[src/rtl/seq_div32x16.sv]
// Sequential restoring divider: 2*WIDTH-bit dividend by WIDTH-bit divisor, one quotient bit per cycle.
// Optional early overflow/divide-by-zero detection is enabled by defining DIV_OVF_CHECK_EN.
module seq_div32x16 #(
    parameter int WIDTH = 16
) (
    input  logic                 clk,
    input  logic                 rst,
    input  logic                 in_valid,
    output logic                 in_ready,
    input  logic [2*WIDTH-1:0]   A,
    input  logic [WIDTH-1:0]     B,
    output logic                 out_valid,
    input  logic                 out_ready,
    output logic [WIDTH-1:0]     Q,
    output logic [WIDTH-1:0]     Rm,
    output logic                 ovf
);

    localparam logic [1:0] ST_IDLE = 2'd0;
    localparam logic [1:0] ST_BUSY = 2'd1;
    localparam logic [1:0] ST_DONE = 2'd2;

    localparam int CW = $clog2(WIDTH + 1);
    localparam logic [CW-1:0] CNT_LAST = CW'(WIDTH - 1);

    logic [1:0]       state_q, state_d;
    logic [CW-1:0]    cnt_q, cnt_d;
    logic [WIDTH-1:0] rem_q, rem_d;
    // Low dividend half shifts out MSB-first while quotient bits shift in at the LSB.
    logic [WIDTH-1:0] lo_q, lo_d;
    logic [WIDTH-1:0] b_q, b_d;
    logic [WIDTH-1:0] q_q, q_d;
    logic [WIDTH-1:0] rm_q, rm_d;
    logic             ovf_q, ovf_d;
    logic             in_ready_q, in_ready_d;
    logic             out_valid_q, out_valid_d;

    logic [WIDTH:0]   trial_s;
    logic             ge_s;
    logic [WIDTH-1:0] diff_s;
    logic [WIDTH-1:0] rem_step_s;
    logic [WIDTH-1:0] lo_step_s;

    // One restoring step: shift in the next dividend bit, subtract the divisor when it fits.
    always_comb begin
        trial_s    = {rem_q, lo_q[WIDTH-1]};
        ge_s       = (trial_s >= {1'b0, b_q});
        diff_s     = trial_s[WIDTH-1:0] - b_q;
        rem_step_s = ge_s ? diff_s : trial_s[WIDTH-1:0];
        lo_step_s  = {lo_q[WIDTH-2:0], ge_s};
    end

    // Next-state and datapath control.
    always_comb begin
        state_d     = state_q;
        cnt_d       = cnt_q;
        rem_d       = rem_q;
        lo_d        = lo_q;
        b_d         = b_q;
        q_d         = q_q;
        rm_d        = rm_q;
        ovf_d       = ovf_q;
        case (state_q)
            ST_IDLE: begin
                if (in_valid) begin
                    rem_d   = A[2*WIDTH-1:WIDTH];
                    lo_d    = A[WIDTH-1:0];
                    b_d     = B;
                    cnt_d   = '0;
                    state_d = ST_BUSY;
`ifdef DIV_OVF_CHECK_EN
                    // High half >= divisor means the quotient cannot fit; also covers B == 0.
                    if (A[2*WIDTH-1:WIDTH] >= B) begin
                        state_d = ST_DONE;
                        q_d     = '1;
                        rm_d    = '1;
                        ovf_d   = 1'b1;
                    end else begin
                        state_d = ST_BUSY;
                    end
`endif
                end else begin
                    state_d = ST_IDLE;
                end
            end
            ST_BUSY: begin
                rem_d = rem_step_s;
                lo_d  = lo_step_s;
                if (cnt_q == CNT_LAST) begin
                    cnt_d   = '0;
                    state_d = ST_DONE;
                    q_d     = lo_step_s;
                    rm_d    = rem_step_s;
                    ovf_d   = 1'b0;
                end else begin
                    cnt_d   = cnt_q + CW'(1);
                    state_d = ST_BUSY;
                end
            end
            ST_DONE: begin
                if (out_ready) begin
                    state_d = ST_IDLE;
                end else begin
                    state_d = ST_DONE;
                end
            end
            default: begin
                state_d = ST_IDLE;
                cnt_d   = '0;
            end
        endcase
        in_ready_d  = (state_d == ST_IDLE);
        out_valid_d = (state_d == ST_DONE);
    end

    // State and result registers with synchronous reset.
    always_ff @(posedge clk) begin
        if (rst) begin
            state_q     <= ST_IDLE;
            cnt_q       <= '0;
            rem_q       <= '0;
            lo_q        <= '0;
            b_q         <= '0;
            q_q         <= '0;
            rm_q        <= '0;
            ovf_q       <= 1'b0;
            in_ready_q  <= 1'b1;
            out_valid_q <= 1'b0;
        end else begin
            state_q     <= state_d;
            cnt_q       <= cnt_d;
            rem_q       <= rem_d;
            lo_q        <= lo_d;
            b_q         <= b_d;
            q_q         <= q_d;
            rm_q        <= rm_d;
            ovf_q       <= ovf_d;
            in_ready_q  <= in_ready_d;
            out_valid_q <= out_valid_d;
        end
    end

    assign in_ready  = in_ready_q;
    assign out_valid = out_valid_q;
    assign Q         = q_q;
    assign Rm        = rm_q;
    assign ovf       = ovf_q;

endmodule

[config.mk]
export PLATFORM = asap7
export DESIGN_NAME = seq_div32x16
export DESIGN_NICKNAME = d
export VERILOG_FILES = /design/src/rtl/seq_div32x16.sv
export SDC_FILE = /design/constraint.sdc
export NUM_CORES = 1
export LEC_CHECK = 0
export BUFFER_PORTS_ARGS = -buffer_cell BUFx2_ASAP7_75t_R
export CAP_MARGIN = 0
export CORE_MARGIN = 2
export CORE_UTILIZATION = 27
export CORNER = BC
export CTS_CLUSTER_DIAMETER = 30
export DETAILED_ROUTE_END_ITERATION = 7
export PLACE_DENSITY = 0.56
export SETUP_SLACK_MARGIN = 10.0
export SLEW_MARGIN = 20
export SYNTH_ARGS = -nofsm -noshare
export SYNTH_HDL_FRONTEND = slang
export SYNTH_SLANG_ARGS = --single-unit
[constraint.sdc]
# times in ps, capacitances in fF
create_clock -name clk -period 740 [get_ports clk]
set_input_delay 37 -clock clk [delete_from_list [all_inputs] [get_ports clk]]
set_output_delay 37 -clock clk [all_outputs]
set_load 5 [all_outputs]
[asap7_excerpts/config.mk]
# From asap7/config.mk (excerpt)
# A value set with ?= is a default, which the design's own settings replace.
export DONT_USE_CELLS          = *x1p*_ASAP7* *xp*_ASAP7*
export DONT_USE_CELLS          += SDF* ICG*
export IO_PLACER_H             ?= M4
export IO_PLACER_V             ?= M5
export MIN_ROUTING_LAYER       ?= M2
export MIN_CLK_ROUTING_LAYER   ?= M4
export MAX_ROUTING_LAYER       ?= M7
[asap7_excerpts/tech.lef]
# From asap7/lef/asap7_tech_1x_201209.lef (excerpt)
LAYER M2
  TYPE ROUTING ;
  DIRECTION HORIZONTAL ;
  WIDTH 0.018 ;
  PITCH 0.045 0.036 ;
END M2
LAYER M3
  TYPE ROUTING ;
  DIRECTION VERTICAL ;
  PITCH 0.036 ;
  WIDTH 0.018 ;
END M3
LAYER M4
  TYPE ROUTING ;
  DIRECTION HORIZONTAL ;
  PITCH 0.048 ;
  WIDTH 0.024 ;
END M4
LAYER M5
  TYPE ROUTING ;
  DIRECTION VERTICAL ;
  PITCH 0.048 ;
  WIDTH 0.024 ;
END M5
LAYER M6
  TYPE ROUTING ;
  DIRECTION HORIZONTAL ;
  PITCH 0.064 ;
  WIDTH 0.032 ;
END M6
LAYER M7
  TYPE ROUTING ;
  DIRECTION VERTICAL ;
  PITCH 0.064 ;
  WIDTH 0.032 ;
  TYPE ROUTING ;
  DIRECTION VERTICAL ;
END M7
# From asap7/lef/asap7sc7p5t_28_R_1x_220121a.lef (excerpt)
SITE asap7sc7p5t
  CLASS CORE ;
  SIZE 0.054 BY 0.270 ;
END asap7sc7p5t
[asap7_excerpts/setRC.tcl]
# From asap7/setRC.tcl (excerpt)
# Resistance in kohm and capacitance in fF, per um of wire. Final timing uses extracted values instead.
set_layer_rc -layer M2 -resistance 4.62311E-02 -capacitance 1.84542E-01
set_layer_rc -layer M3 -resistance 3.63251E-02 -capacitance 1.53955E-01
set_layer_rc -layer M4 -resistance 2.03083E-02 -capacitance 1.89434E-01
set_layer_rc -layer M5 -resistance 1.93005E-02 -capacitance 1.71593E-01
set_layer_rc -layer M6 -resistance 1.18619E-02 -capacitance 1.76146E-01
set_layer_rc -layer M7 -resistance 1.25311E-02 -capacitance 1.47030E-01
set_wire_rc -signal -resistance 3.23151E-02 -capacitance 1.73323E-01
set_wire_rc -clock -resistance 5.13971E-02 -capacitance 1.44549E-01
[asap7_excerpts/cells.lib]
/* Parts of the Liberty data used for synthesis and timing (excerpt, values as in the source).
   Cells: for some kinds of gate, the type with the most total area after synthesis (run 1). It also
   covers part of the worst setup path after layout (run 1). Some of that path's arcs have their
   delay table, with only the index points near the path's slews and loads. Of an arc's conditions,
   only those that set its delay on the path are kept. The other tables are samples, cut to their
   first index points. All files have the units and conditions of the first. Other cells, attributes
   and tables are omitted. */
/* asap7/lib/NLDM/asap7sc7p5t_AO_RVT_FF_nldm_211120.lib.gz */
library (asap7sc7p5t_AO_RVT_FF_nldm_211120) {
  delay_model : table_lookup;
  capacitive_load_unit (1,ff);
  leakage_power_unit : "1pW";
  time_unit : "1ps";
  voltage_unit : "1V";
  nom_temperature : 0;
  nom_voltage : 0.77;
  operating_conditions (PVT_0P77V_0C) {
    process : 1;
    temperature : 0;
    voltage : 0.77;
  }
  cell (AOI211x1_ASAP7_75t_R) {
    area : 0.17496;
    leakage_power () {
      value : 49.4074;
    }
    pin (Y) {
      direction : output;
      function : "(!A1 * !B * !C) + (!A2 * !B * !C)";
    }
    pin (A1) {
      direction : input;
      capacitance : 0.91577;
      rise_capacitance : 0.9071;
      fall_capacitance : 0.91577;
    }
    pin (A2) {
      direction : input;
      capacitance : 0.997;
      rise_capacitance : 0.981187;
      fall_capacitance : 0.997;
    }
    pin (B) {
      direction : input;
      capacitance : 0.975073;
      rise_capacitance : 0.958762;
      fall_capacitance : 0.975073;
    }
    pin (C) {
      direction : input;
      capacitance : 1.05968;
      rise_capacitance : 1.05968;
      fall_capacitance : 1.05803;
    }
  }
}
/* asap7/lib/NLDM/asap7sc7p5t_OA_RVT_FF_nldm_211120.lib.gz */
library (asap7sc7p5t_OA_RVT_FF_nldm_211120) {
  lu_table_template (delay_template_7x7_x1) {
    variable_1 : input_net_transition;
    variable_2 : total_output_net_capacitance;
  }
  cell (OA211x2_ASAP7_75t_R) {
    area : 0.11664;
    leakage_power () {
      value : 109.87;
    }
    pin (Y) {
      direction : output;
      function : "(A1 * B * C) + (A2 * B * C)";
      timing () {
        related_pin : "B";
        timing_sense : positive_unate;
        timing_type : combinational;
        when : "(A1 * A2 * C)";
        cell_fall (delay_template_7x7_x1) {
          index_1 ("5, 10");
          index_2 ("1.44, 2.88, 5.76");
          values ( \
            "25.5709, 28.4498, 33.0229", \
            "27.1545, 30.0301, 34.6137" \
          );
        }
      }
    }
    pin (A1) {
      direction : input;
      capacitance : 0.541166;
      rise_capacitance : 0.536639;
      fall_capacitance : 0.541166;
    }
    pin (A2) {
      direction : input;
      capacitance : 0.570419;
      rise_capacitance : 0.570067;
      fall_capacitance : 0.570419;
    }
    pin (B) {
      direction : input;
      capacitance : 0.437017;
      rise_capacitance : 0.437017;
      fall_capacitance : 0.430291;
    }
    pin (C) {
      direction : input;
      capacitance : 0.447261;
      rise_capacitance : 0.447261;
      fall_capacitance : 0.439142;
    }
  }
}
/* asap7/lib/NLDM/asap7sc7p5t_SIMPLE_RVT_FF_nldm_211120.lib.gz */
library (asap7sc7p5t_SIMPLE_RVT_FF_nldm_250407) {
  lu_table_template (delay_template_7x7) {
    variable_1 : input_net_transition;
    variable_2 : total_output_net_capacitance;
  }
  cell (NAND2x1_ASAP7_75t_R) {
    area : 0.08748;
    cell_leakage_power : 73.0228;
    leakage_power () {
      value : 73.0228;
    }
    pin (Y) {
      direction : output;
      function : "(!A) + (!B)";
    }
    pin (A) {
      direction : input;
      capacitance : 1.07898;
      rise_capacitance : 1.07898;
      fall_capacitance : 1.04531;
    }
    pin (B) {
      direction : input;
      capacitance : 1.08055;
      rise_capacitance : 1.07894;
      fall_capacitance : 1.08055;
    }
  }
  cell (OR3x1_ASAP7_75t_R) {
    area : 0.08748;
    cell_leakage_power : 72.8067;
    leakage_power () {
      value : 72.8067;
    }
    pin (Y) {
      direction : output;
      function : "(A) + (B) + (C)";
    }
    pin (A) {
      direction : input;
      capacitance : 0.653695;
      rise_capacitance : 0.653695;
      fall_capacitance : 0.652467;
    }
    pin (B) {
      direction : input;
      capacitance : 0.613187;
      rise_capacitance : 0.60146;
      fall_capacitance : 0.613187;
    }
    pin (C) {
      direction : input;
      capacitance : 0.646268;
      rise_capacitance : 0.633163;
      fall_capacitance : 0.646268;
    }
  }
  cell (OR4x1_ASAP7_75t_R) {
    area : 0.10206;
    pin (Y) {
      direction : output;
      function : "(A) + (B) + (C) + (D)";
      timing () {
        related_pin : "D";
        timing_sense : positive_unate;
        timing_type : combinational;
        cell_fall (delay_template_7x7) {
          index_1 ("5, 10, 20");
          index_2 ("23.04, 46.08");
          values ( \
            "82.0395, 135.341", \
            "82.8226, 136.125", \
            "84.3501, 137.654" \
          );
        }
      }
    }
    pin (A) {
      direction : input;
      capacitance : 0.65693;
      rise_capacitance : 0.65693;
      fall_capacitance : 0.65538;
    }
    pin (B) {
      direction : input;
      capacitance : 0.613645;
      rise_capacitance : 0.602144;
      fall_capacitance : 0.613645;
    }
    pin (C) {
      direction : input;
      capacitance : 0.612334;
      rise_capacitance : 0.599666;
      fall_capacitance : 0.612334;
    }
    pin (D) {
      direction : input;
      capacitance : 0.630443;
      rise_capacitance : 0.61667;
      fall_capacitance : 0.630443;
    }
  }
  cell (XNOR2x2_ASAP7_75t_R) {
    area : 0.16038;
    pin (Y) {
      direction : output;
      function : "(A * B) + (!A * !B)";
      timing () {
        related_pin : "A";
        timing_sense : negative_unate;
        timing_type : combinational;
        when : "!B";
        cell_fall (delay_template_7x7) {
          index_1 ("20, 40, 80, 160");
          index_2 ("1.44, 2.88, 5.76");
          values ( \
            "28.2334, 30.7988, 35.0457", \
            "31.4746, 34.0404, 38.2794", \
            "35.9253, 38.4857, 42.7374", \
            "41.8263, 44.3964, 48.6466" \
          );
        }
      }
    }
    pin (A) {
      direction : input;
      capacitance : 1.08224;
      rise_capacitance : 1.07583;
      fall_capacitance : 1.08224;
    }
    pin (B) {
      direction : input;
      capacitance : 1.01434;
      rise_capacitance : 1.01434;
      fall_capacitance : 0.918217;
    }
  }
}
/* asap7/lib/NLDM/asap7sc7p5t_SEQ_RVT_FF_nldm_220123.lib */
library (asap7sc7p5t_SEQ_RVT_FF_nldm_220123) {
  lu_table_template (delay_template_7x7) {
    variable_1 : input_net_transition;
    variable_2 : total_output_net_capacitance;
  }
  power_lut_template (passive_power_template_7x1) {
    variable_1 : input_transition_time;
  }
  cell (DFFHQNx1_ASAP7_75t_R) {
    area : 0.2916;
    leakage_power () {
      value : 150.698;
    }
    pin (QN) {
      direction : output;
      function : "IQN";
      timing () {
        related_pin : "CLK";
        timing_sense : non_unate;
        timing_type : rising_edge;
        cell_rise (delay_template_7x7) {
          index_1 ("5, 10, 20");
          index_2 ("5.76, 11.52");
          values ( \
            "51.6495, 67.6078", \
            "53.2093, 69.1807", \
            "55.7888, 71.7458" \
          );
        }
      }
    }
    pin (CLK) {
      direction : input;
      capacitance : 0.52201;
      rise_capacitance : 0.517449;
      fall_capacitance : 0.52201;
      internal_power () {
        when : "(!D * !QN)";
        fall_power (passive_power_template_7x1) {
          index_1 ("5, 10, 20");
          values ( \
            "0.729938, 0.724046, 0.718802" \
          );
        }
      }
    }
    pin (D) {
      direction : input;
      capacitance : 0.62135;
      rise_capacitance : 0.62135;
      fall_capacitance : 0.619256;
    }
    ff (IQN,IQNN) {
      clocked_on : "CLK";
      next_state : "!D";
    }
  }
}
; ---- The excerpt's cells in the synthesized netlist (run 1)
[synth_cell_usage]
columns = lib_cell, n, total_area_um2
row1 = DFFHQNx1, 88, 25.661
row2 = OA211x2, 61, 7.115
row3 = NAND2x1, 73, 6.386
row4 = AOI211x1, 23, 4.024
row5 = OR3x1, 43, 3.762
row6 = XNOR2x2, 20, 3.208
row7 = OR4x1, 6, 0.612
row8 = types not in the excerpt (37), 315, 30.356
row9 = all cells, 629, 81.123

; ---- Worst setup path after layout (run 1), arc by arc
; With extracted wires. A load is pins plus wire; the timer also models wire resistance, so a delay can differ from the table's value at that load.
[layout_launch]
kind = register -> register
launch_clock_arrival_ps = 48.7
[layout_path_arcs]
columns = lib_cell, arc, edge_in_out, input_wire_delay_ps, input_slew_ps, fanout, load_fF, cell_delay_ps, out_arrival_ps
row1 = DFFHQNx1, CLK -> QN, rise -> rise, 0.0, 19.4, 11, 9.81, 66.3, 115.0
row2 = XNOR2x2, A -> Y, rise -> fall, 1.2, 67.9, 3, 2.22, 35.9, 152.0
row3 = AND4x1, C -> Y, fall -> fall, 0.2, 11.8, 4, 3.45, 20.5, 172.7
row4 = AND2x2, B -> Y, fall -> fall, 0.3, 20.1, 2, 1.07, 18.2, 191.2
row5 = OA211x2, B -> Y, fall -> fall, 0.0, 6.4, 2, 1.45, 26.0, 217.2
row6 = OR4x1, D -> Y, fall -> fall, 0.1, 11.1, 28, 30.24, 94.7, 312.1
row7 = NAND2x1, A -> Y, fall -> rise, 8.7, 168.2, 3, 3.16, 48.8, 369.6
row8 = XNOR2x2, B -> Y, rise -> fall, 0.2, 54.0, 1, 1.24, 31.2, 401.0
row9 = OAI21x1, A2 -> Y, fall -> rise, 0.1, 8.7, 1, 0.68, 8.4, 409.5
[layout_path_end]
arrival_time_ps = 409.6
t_required_ps = 776.1
setup_slack_ps = 366.5

==> out/metrics.yaml, run 1 <==
cts:
  cts_setup_buffers: 0
  cts_tree: "done"
  htree_levels: 3
  cts_root_buf: "BUFx4"
  numCtsBuffers: 9
  clock_latency_ps: 50
  clkTransAtPathRegs_ps: 22
  postCtsHoldBufs: 0
  cts_sinks: 88
  cts_resized: 0
  cts_buffer_depth: 2
pwr:
  switching_share_pct: 35.3
  internal-power_mw: 0.358
  peakVddDrop_mv: 1.36
  seq_power_share_pct: 38.0
  p_switching_mw: 0.196
  p_clk_share_pct: 22.1
  combPwrFrac_pct: 39.9
  leakage_nw: 55.0
  cellPowerDensity_mw_per_mm2: 6210
worst_setup_path:
  regToRegStartpoint: "b_q[10]"
  crit_chain: "XNOR2x2 > AND4x1 > AND2x2 > OA211x2 > OR4x1 > NAND2x1 > XNOR2x2 > OAI21x1"
  cp-end-kind: "flop"
  start_kind: "flop"
  rrSetupSlack_ps: 367
  crit_buf_inv: 0
  worstPathArrival_ps: 410
  timing.rr.end: "Rm[5]"
  cpMostUsedCell: "XNOR2x2"
  critical_path_class: "flop to flop"
  r2r_cells: 8
  critical_path_depth: 8
  cp_top_family: "simple AND/OR/NAND/NOR gates"
  critPathLaunch: "b_q[10]"
  cpPeakStageDelay_ps: 95
  worst-path-max-fanout: 28
  crit_slowest_cell: "OR4x1"
  crit_end: "Rm[5]"
  cp.required_ps: 776
flow_run:
  cap_viol_max_count: 0
timing:
  worst_pin_slew_ps: 215
  slew-limit-headroom_pct: 32.7
  min_period_over_period_pct: 50.5
  rsz0062_at_grt: "no"
  final_max_slew_viol_count: 0
  period_minus_slack_ps: 373
  hold_viol_final: 0
  fmax_mhz: 2680
  fin_ws_ps: 367
  setup_viol: 0
  skew_ps: 3.84
  tns_ps: 0
logic_synthesis:
  synthTopCellsByArea: "DFFHQNx1 32%, OA211x2 8.8%, NAND2x1 7.9%"
  syn_avg_cell_area_um2: 0.129
  synth-seq-area-share_pct: 31.6
  yosys.area.top_type: "DFFHQNx1"
  synth_warnings: 1
  synth-seq-cells: 88
  syn-cell-area_um2: 81.1
  yosysTopAreaCellShare_pct: 31.6
  async_flop_share_pct: 0
  synth.distinct_cells: 44
  synth_flop_cell: "DFFHQNx1"
  syn_nets: 682
  synthCells: 629
global_routing:
  grt.total_usage_pct: 5.27
  grt_pass1_vias: 5319
  grt_max_degree: 48
  overflow: 0
  grt_pass1_wl_mm: 3.01
placement:
  port-buffer-count: 85
  dp_slack_ps: 341
  place.gp.congestion: 0.573
  hpwl_mm: 1.47
finish:
  antennaDiodeCount: 0
  fin_nets: 736
  area.growth.synth_to_final_pct: 9.90
  layout-drive-gt1-share_pct: 37.6
route:
  route.m3.wl_um: 903
  wl_m4_um: 211
  drt-total-wl_mm: 1.99
  m2_length_um: 804
  route.detailed.drc: 0
  drtIter0Drc: 170
  vias: 5816
  ant_nets: 0
  via_per_inst: 7.15
  dr.pass1.iters: 4
  wire_per_inst_um: 2.45
worst_hold_path:
  hold_path_class: "primary input to flop"
  hold_path_depth: 2
floorplanning:
  start_util_pct: 27.6
  die_area_um2: 455
  die_w_um: 21.3
  fp.coreArea_um2: 294
  io_pins: 87
  rows: 63
  die_y_um: 21.3
outcome:
  status: "finished clean"
[power groups by stage]
stage	registers, mW	clock network, mW	logic (mW)
after floorplan	0.212	0	0.208
after global routing	0.212	0.130	0.231
final	0.210	0.123	0.221
after CTS	0.210	0.125	0.222
after detailed placement	0.217	0	0.221
after global placement	0.218	0	0.221
[layout by cell type, fill, tap and decap left out, drive strengths merged, types with 5 or more instances in the layout]
master	instances
BUF	99
DFFHQN	88
INV	75
NAND2	73
OA211	61
OR3	43
XNOR2	29
AND2	28
OA21	24
AOI211	23
OAI21	20
AO32	15
AO21	14
AND3	11
NOR2	10
AO22	10
AOI21	10
NAND3	10
OR4	6
AND4	5
AND5	5
[cell families after synthesis]
| group | count (synthesis) | share of synthesized area, % |
|---|---|---|
| AO/OA/AOI/OAI | 191 | 29.5 |
| XOR/XNOR | 33 | 6.69 |
| adder cells (fa/ha/maj) | 2 | 0.413 |
| buffers and inverters | 116 | 8.66 |
| flip-flops | 88 | 31.6 |
| other | 1 | 0.0539 |
| AND/OR/NAND/NOR | 198 | 23.0 |
[through the flow]
| step | hold slack (ps) | cells | power [mW] | cell area [um2] | util [%] |
|---|---|---|---|---|---|
| final | 4.92 | 813 | 0.554 | 89.2 | 30.3 |
| after global routing | 0.498 | 813 | 0.573 | 89.2 | 30.3 |
| after CTS | 2.35 | 813 | 0.557 | 89.2 | 30.3 |
| after global placement | 40.7 | 798 | 0.439 | 87.3 | 29.7 |
| after detailed placement | 40.8 | 798 | 0.438 | 87.3 | 29.7 |
| after floorplan | 39.0 | 629 | 0.420 | 81.1 | - |
[area by class of cell]
cell class	count	area, um2
Tap cell	126	3.67
Fill cell	1342	205
Clock inverter	3	0.262
Timing Repair Buffer	87	6.37
Multi-Input combinational cell	424	48.4
Tie cell	1	0.0437
Clock buffer	12	1.59
Inverter	72	3.16
Sequential cell	88	25.7
[registers in the layout, summed over array words and instances, names as in the netlist]
register	flops
in_ready	1
Q	16
b_q	16
Rm	16
lo_q	16
rem_q	16
cnt_q	5
state_q	2
[synth_stat cells (3+ instances only)]
master and count:
OR2x2 4, AND3x1 11, NAND3x1 10, NOR2x1 10, XNOR2x2 20, AND2x2 27, INVx1 71, AO22x1 10
XOR2x2 4, OA31x2 3, BUFx2 35, OR5x1 3, AO221x1 3, DFFHQNx1 88, AOI211x1 23, AND4x1 4
AO32x1 15, AO21x1 14, OA21x2 24, AOI21x1 10, OR3x1 43, OR4x1 6, BUFx6f 5, OAI21x1 20
NAND2x1 73, AND5x1 4, XNOR2x1 9, OA211x2 61
[per-layer routing]
metal  global-route usage (%)  up-vias  part of all wire (%)
M7                          0        -                     0
M6                          0        0                     0
M5                       1.56        0                   3.7
M4                       2.61       57                    11
M3                       9.69      315                    45
M2                       12.0     3134                    40
M1                          -     2310                     -
[worst min-delay path by stage]
| stage | startpoint | to | slack [ps] |
|---|---|---|---|
| 2_1_floorplan | Rm[1] | Rm[1] | 39 |
| 3_3_place_gp | Rm[1] | Rm[1] | 41 |
| 3_5_place_dp | Rm[1] | Rm[1] | 41 |
| 4_1_cts | B[12] | b_q[12] | 2 |
| 5_1_grt | B[11] | b_q[11] | 0.5 |
| 6_report | B[14] | b_q[14] | 5 |
Power figures use the tool's default switching activity.
==> run 2: changes to the inputs <==
Clock period 740 ps to 360 ps, I/O delays scaled along.
==> run 2 against run 1 <==
Hold slack got worse by 1.4 ps; critical path depth grew 1; clock-buffer cell count did not move; clock power grew 98%; largest power group unchanged; highest routed layer unchanged; via count rose by 5.7%; routed wire length grew 3.2%.
==> out/metrics.yaml, run 2 (synthesized netlist as in run 1, its figures left out) <==
outcome:
  status: "finished clean"
placement:
  place.gp.congestion: 0.561  # -2.1%
  placed_area_um2: 88.0  # +0.80%
  port-buffer-count: 85  # unchanged
  hpwl_mm: 1.53  # +3.7%
cts:
  clkTransAtPathRegs_ps: 23  # about the same
  clock_latency_ps: 51  # about the same
  numCtsBuffers: 9  # unchanged
  cts_setup_buffers: 0  # unchanged
  cts_sinks: 88  # unchanged
  cts_resized: 0  # unchanged
  cts_tree: "done"
  cts_buffer_depth: 2  # unchanged
  cts_root_buf: "BUFx4"
  htree_levels: 3  # unchanged
route:
  route.detailed.drc: 0  # unchanged
  via_per_inst: 6.93  # -3.1%
  drt-total-wl_mm: 2.06  # +3.2%
  vias: 6150  # +5.7%
  dr.pass1.iters: 4  # unchanged
  ant_nets: 0  # unchanged
  wire_per_inst_um: 2.32  # -5.4%
  drtIter0Drc: 134  # -21%
floorplanning:
  io_pins: 87  # unchanged
  die_area_um2: 455  # unchanged
  die_w_um: 21.3  # unchanged
  rows: 63  # unchanged
  die_y_um: 21.3  # unchanged
  start_util_pct: 27.6  # unchanged
  fp.coreArea_um2: 294  # unchanged
pwr:
  combPwrFrac_pct: 41.3  # +1.4 points
  switching_share_pct: 36.3  # +0.96 points
  seq_power_share_pct: 37.5  # -0.5 points
  p_clk_share_pct: 21.2  # -0.9 points
  cellPowerDensity_mw_per_mm2: 12100  # +95%
  internal-power_mw: 0.731  # +100%
  peakVddDrop_mv: 3.02  # +120%
  p_switching_mw: 0.417  # +110%
  leakage_nw: 58.3  # +5.9%
timing:
  min_period_over_period_pct: 81.2  # +31 points
  skew_ps: 4.03  # +0.192 ps
  tns_ps: 0  # unchanged
  final_max_slew_viol_count: 0  # unchanged
  period_minus_slack_ps: 292  # -81.1 ps
  rsz0062_at_grt: "no"
  hold_slack_ps: 3.57  # -1.35 ps
  hold_viol_final: 0  # unchanged
  fmax_mhz: 3420  # +28%
  worst_pin_slew_ps: 133  # -82.1 ps
  setup_viol: 0  # unchanged
  slew-limit-headroom_pct: 58.3  # +26 points
worst_hold_path:
  hold_end: "rem_q[14]"
  hold_start: "in_valid"
  hold_path_class: "primary input to flop"
  hold_path_depth: 3  # +1
worst_setup_path:
  start_kind: "flop"
  cp-end-kind: "flop"
  worst-path-max-fanout: 20  # -29%
  crit_slowest_cell: "DFFHQNx1"
  crit_chain: "INVx1 > OA211x2 > OR2x2 > OA21x2 > OR4x1 > BUFx3 > NAND2x1 > XNOR2x2 > OAI21x1"
  timing.rr.end: "Rm[3]"
  worstPathArrival_ps: 331  # -79 ps
  rrSetupSlack_ps: 68  # -299 ps
  critical_path_class: "flop to flop"
  cp_top_family: "simple AND/OR/NAND/NOR gates"
  crit_buf_inv: 2  # +2
  r2r_cells: 9  # +1
  regToRegStartpoint: "rem_q[10]"
  cp.required_ps: 398  # -378 ps
  cpPeakStageDelay_ps: 55  # -40 ps
finish:
  final_area_um2: 94.7  # +6.2%
  fin_nets: 809  # +9.9%
  layout-drive-gt1-share_pct: 43.6  # +6.1 points
  fill_cells: 1389  # +3.5%
  final_cell_mix: "151 x BUFx2, 88 x DFFHQNx1, 73 x NAND2x1, 71 x INVx1, 61 x OA211x2"
  area.growth.synth_to_final_pct: 16.8
  layout_commonest_cell: "BUFx2"
  antennaDiodeCount: 0  # unchanged
global_routing:
  grt_pass1_vias: 5642  # +6.1%
  grtUsagem3_pct: 10.5  # +0.78 points
  grt.total_usage_pct: 5.38  # +0.11 points
  use_m2_pct: 12.3  # +0.29 points
  grt_pass1_wl_mm: 3.11  # +3.4%
  grt_max_degree: 48  # unchanged
  grt_use_m4_pct: 2.27  # -0.34 points
  top_usage_layer: "M2"
  overflow: 0  # unchanged
flow_run:
  cap_viol_max_count: 0  # unchanged
## run 2: routing by layer
layer / vias to the layer above / wire length, um
M1: 2459 / -
M2: 3361 / 864
M3: 282 / 972
M4: 48 / 167
M5: 0 / 51
M6: 0 / 0
M7: - / 0
## run 2: worst max-delay path by stage
stage | start | end | slack [ps] | cells after the start
finish | rem_q[10] | Rm[3] | 68 | 9
global route | rem_q[4] | Rm[3] | 59 | 9
CTS | b_q[10] | Rm[3] | 68 | 10
detailed placement | rem_q[4] | Rm[3] | 74 | 9
global placement | b_q[11] | rem_q[15] | 75 | 9
floorplan | b_q[9] | rem_q[14] | 94 | 10
## run 2: layout make-up
| class | instances | area [um2] | area share, % |
|---|---|---|---|
| sequential | 88 | 25.7 | 27.1 |
| clock inverter | 4 | 0.627 | 0.662 |
| clock buffer | 12 | 1.34 | 1.42 |
| multi-input combinational | 424 | 48.4 | 51.1 |
| timing repair buffer | 160 | 11.8 | 12.5 |
| tap | 126 | 3.67 | 3.88 |
| inverter | 72 | 3.16 | 3.34 |
| tie | 1 | 0.0437 | 0.0462 |
## run 2: timing repair
item | 4_1_cts | 5_1_grt
hold endpoints to repair | 48 | 0
hold buffers | 65 | 0
endpoints found under the setup margin | 0 | 0
## run 2: power groups by stage
stage | Clock, mW | Combinational (mW) | Sequential, mW
5_1_grt | 0.260 | 0.494 | 0.433
6_report | 0.243 | 0.474 | 0.431
3_3_place_gp | 0 | 0.459 | 0.445
3_5_place_dp | 0 | 0.459 | 0.445
4_1_cts | 0.248 | 0.475 | 0.431
2_1_floorplan | 0 | 0.428 | 0.436
## run 2: tightest hold or removal path, stage by stage
cell,delay (ps)
BUFx2,13
AND5x1,18
AO221x2,17
## run 2: per-stage QoR
step	worst slack (ps)	cells	power (mW)	utilization [%]
final	67.7	887	1.15	32.2
after global routing	59.1	887	1.19	32.2
after CTS	68.0	887	1.15	32.2
after detailed placement	73.9	806	0.904	29.9
after global placement	75.2	806	0.905	29.9
after floorplan	93.6	629	0.864	-
==> run 3: changes to the inputs <==
Settings changed: PLACE_DENSITY 0.56 to 0.57.
Clock period 360 ps to 238 ps, I/O delays scaled along.
==> run 3 against run 2 <==
The flow now finishes with violations (negative setup slack); critical path depth is the same; register-to-register slack worse by 88 ps; clock-buffer cell count rose by 1; non-clock buffer count is 109 higher; largest power group unchanged.
==> out/metrics.yaml, run 3 (synthesized netlist as in run 1, its figures left out) <==
finish:
  layout-drive-gt1-share_pct: 53.0  # +9.4 points
  area.growth.synth_to_final_pct: 30.6
  layout_commonest_cell: "BUFx2"
  antennaDiodeCount: 0  # unchanged
  final_area_um2: 106  # +12%
  fin_nets: 918  # +13%
  final_cell_mix: "164 x BUFx2, 96 x BUFx3, 80 x DFFHQNx1, 70 x INVx1, 67 x NAND2x1"
cts:
  clock_latency_ps: 50  # about the same
  cts_buffer_depth: 2  # unchanged
  htree_levels: 3  # unchanged
  clkTransAtPathRegs_ps: 22  # about the same
  cts_tree: "done"
  cts_root_buf: "BUFx4"
  numCtsBuffers: 9  # unchanged
  cts_sinks: 88  # unchanged
route:
  ant_nets: 0  # unchanged
  drtIter0Drc: 159  # +19%
  route.detailed.drc: 0  # unchanged
  wire_per_inst_um: 2.16  # -6.7%
  via_per_inst: 6.69  # -3.6%
  vias: 6659  # +8.3%
  dr.pass1.iters: 4  # unchanged
  drt-total-wl_mm: 2.15  # +4.7%
floorplanning:
  die_y_um: 21.3  # unchanged
  fp.coreArea_um2: 294  # unchanged
  rows: 63  # unchanged
  start_util_pct: 27.6  # unchanged
  io_pins: 87  # unchanged
  die_w_um: 21.3  # unchanged
  die_area_um2: 455  # unchanged
timing:
  worst_pin_slew_ps: 119  # -14.5 ps
  setup_viol: 31  # +31
  period_minus_slack_ps: 259  # -33.8 ps
  hold_viol_final: 0  # unchanged
  final_max_slew_viol_count: 0  # unchanged
  fin_ws_ps: -20.6  # -88.2 ps
  skew_ps: 3.53  # -0.502 ps
  fmax_mhz: 3870  # +13%
  tns_ps: -405  # -405 ps
  slew-limit-headroom_pct: 62.8  # +4.5 points
  rsz0062_at_grt: "yes"
  min_period_over_period_pct: 109  # +27 points
worst_setup_path:
  cp.required_ps: 277  # -121 ps
  start_kind: "flop"
  worstPathArrival_ps: 297  # -33 ps
  cpPeakStageDelay_ps: 49  # -6 ps
  crit_slowest_cell: "DFFHQNx2"
  critical_path_class: "flop to flop"
  cp-end-kind: "flop"
  cpMostUsedCell: "OA211x2"
  crit_chain: "XNOR2x1 > AND4x1 > OA31x2 > OA211x2 > OR4x1 > BUFx6f > BUFx3 > OA211x2 > AOI211x1"
  worst-path-max-fanout: 12  # -40%
worst_hold_path:
  hold_path_class: "primary input to flop"
pwr:
  switching_share_pct: 34.5  # -1.8 points
  cellPowerDensity_mw_per_mm2: 18700  # +54%
  p_switching_mw: 0.683  # +64%
  leakage_nw: 69.8  # +20%
  internal-power_mw: 1.30  # +78%
  peakVddDrop_mv: 4.39  # +45%
  power_mw: 1.98  # +73%
  p_clk_share_pct: 21.3  # about the same
  seq_power_share_pct: 32.0  # -5.5 points
  combPwrFrac_pct: 46.7  # +5.4 points
flow_run:
  cap_viol_max_count: 0  # unchanged
outcome:
  failed_checks: "negative setup slack"
  status: "complete, but fails checks"
placement:
  port-buffer-count: 85  # unchanged
  placed_area_um2: 96.3  # +9.4%
  place.gp.congestion: 0.570  # +1.7%
  hpwl_mm: 1.62  # +6.1%
global_routing:
  overflow: 0  # unchanged
  grt.total_usage_pct: 5.66  # +0.28 points
  grt_pass1_vias: 6093  # +8.0%
  grt_max_degree: 46  # -4.2%
  grt_pass1_wl_mm: 3.29  # +5.9%
[run 3: path summary, 6_finish.rpt]
check                                from    endpoint  slack, ps  cells past startpoint
worst max-delay path               b_q[6]       Rm[1]        -21                      9
worst min-delay path            out_ready  state_q[1]          3                      5
worst max register to register     b_q[6]       Rm[1]        -21                      9
worst min register to register      Rm[1]       Rm[1]         41                      1
[run 3: layout make-up]
class / count / area, um2
multi-input combinational: 424 / 49.2
timing repair buffer: 269 / 21.7
clock inverter: 3 / 0.554
fill: 1463 / 188
clock buffer: 13 / 1.78
inverter: 72 / 3.18
tap: 126 / 3.67
sequential: 88 / 25.8
tie: 1 / 0.0437
[run 3: power by group through the flow]
stage	Sequential, mW	Clock (mW)	Combinational (mW)
6_report	0.635	0.421	0.926
5_1_grt	0.638	0.443	0.962
4_1_cts	0.636	0.429	0.903
3_5_place_dp	0.658	0	0.840
3_3_place_gp	0.658	0	0.841
2_1_floorplan	0.661	0	0.650
[run 3: timing repair]
| item | in CTS | in global routing |
|---|---|---|
| resized for setup | 10 | 7 |
| hold endpoints to repair | 50 | 4 |
| endpoints found under the setup margin | 34 | 34 |
| setup buffers | 4 | 4 |
| hold buffers | 74 | 4 |
| pin swaps | 12 | 8 |
[run 3: critical path: cells and delay by family, from the launching register on]
family,cells,cell delay (ps)
AND/OR/NAND/NOR,2,50
flip-flops,1,49
AO/OA/AOI/OAI,4,81
buffers and inverters,2,42
XOR/XNOR,1,21
[run 3: stage by stage]
step	hold WS [ps]	setup WS (ps)	instances	utilization [%]
final	2.93	-20.6	996	36.0
after global routing	0.0461	-25.9	996	36.0
after CTS	0.0663	-18.6	988	35.7
after detailed placement	34.5	-18.6	894	32.8
after global placement	33.7	-17.4	894	32.8
after floorplan	21.3	-26.5	629	-
[run 3: per-layer routing]
metal	routed length [um]	vias to the layer above	share of wire (%)	GRT usage (%)
M1	-	2675	-	-
M3	1040	287	48	11.4
M7	0	-	0	0
M4	204	49	9.5	2.39
M5	43	0	2.0	0.947
M2	869	3648	40	12.7
M6	0	0	0	0
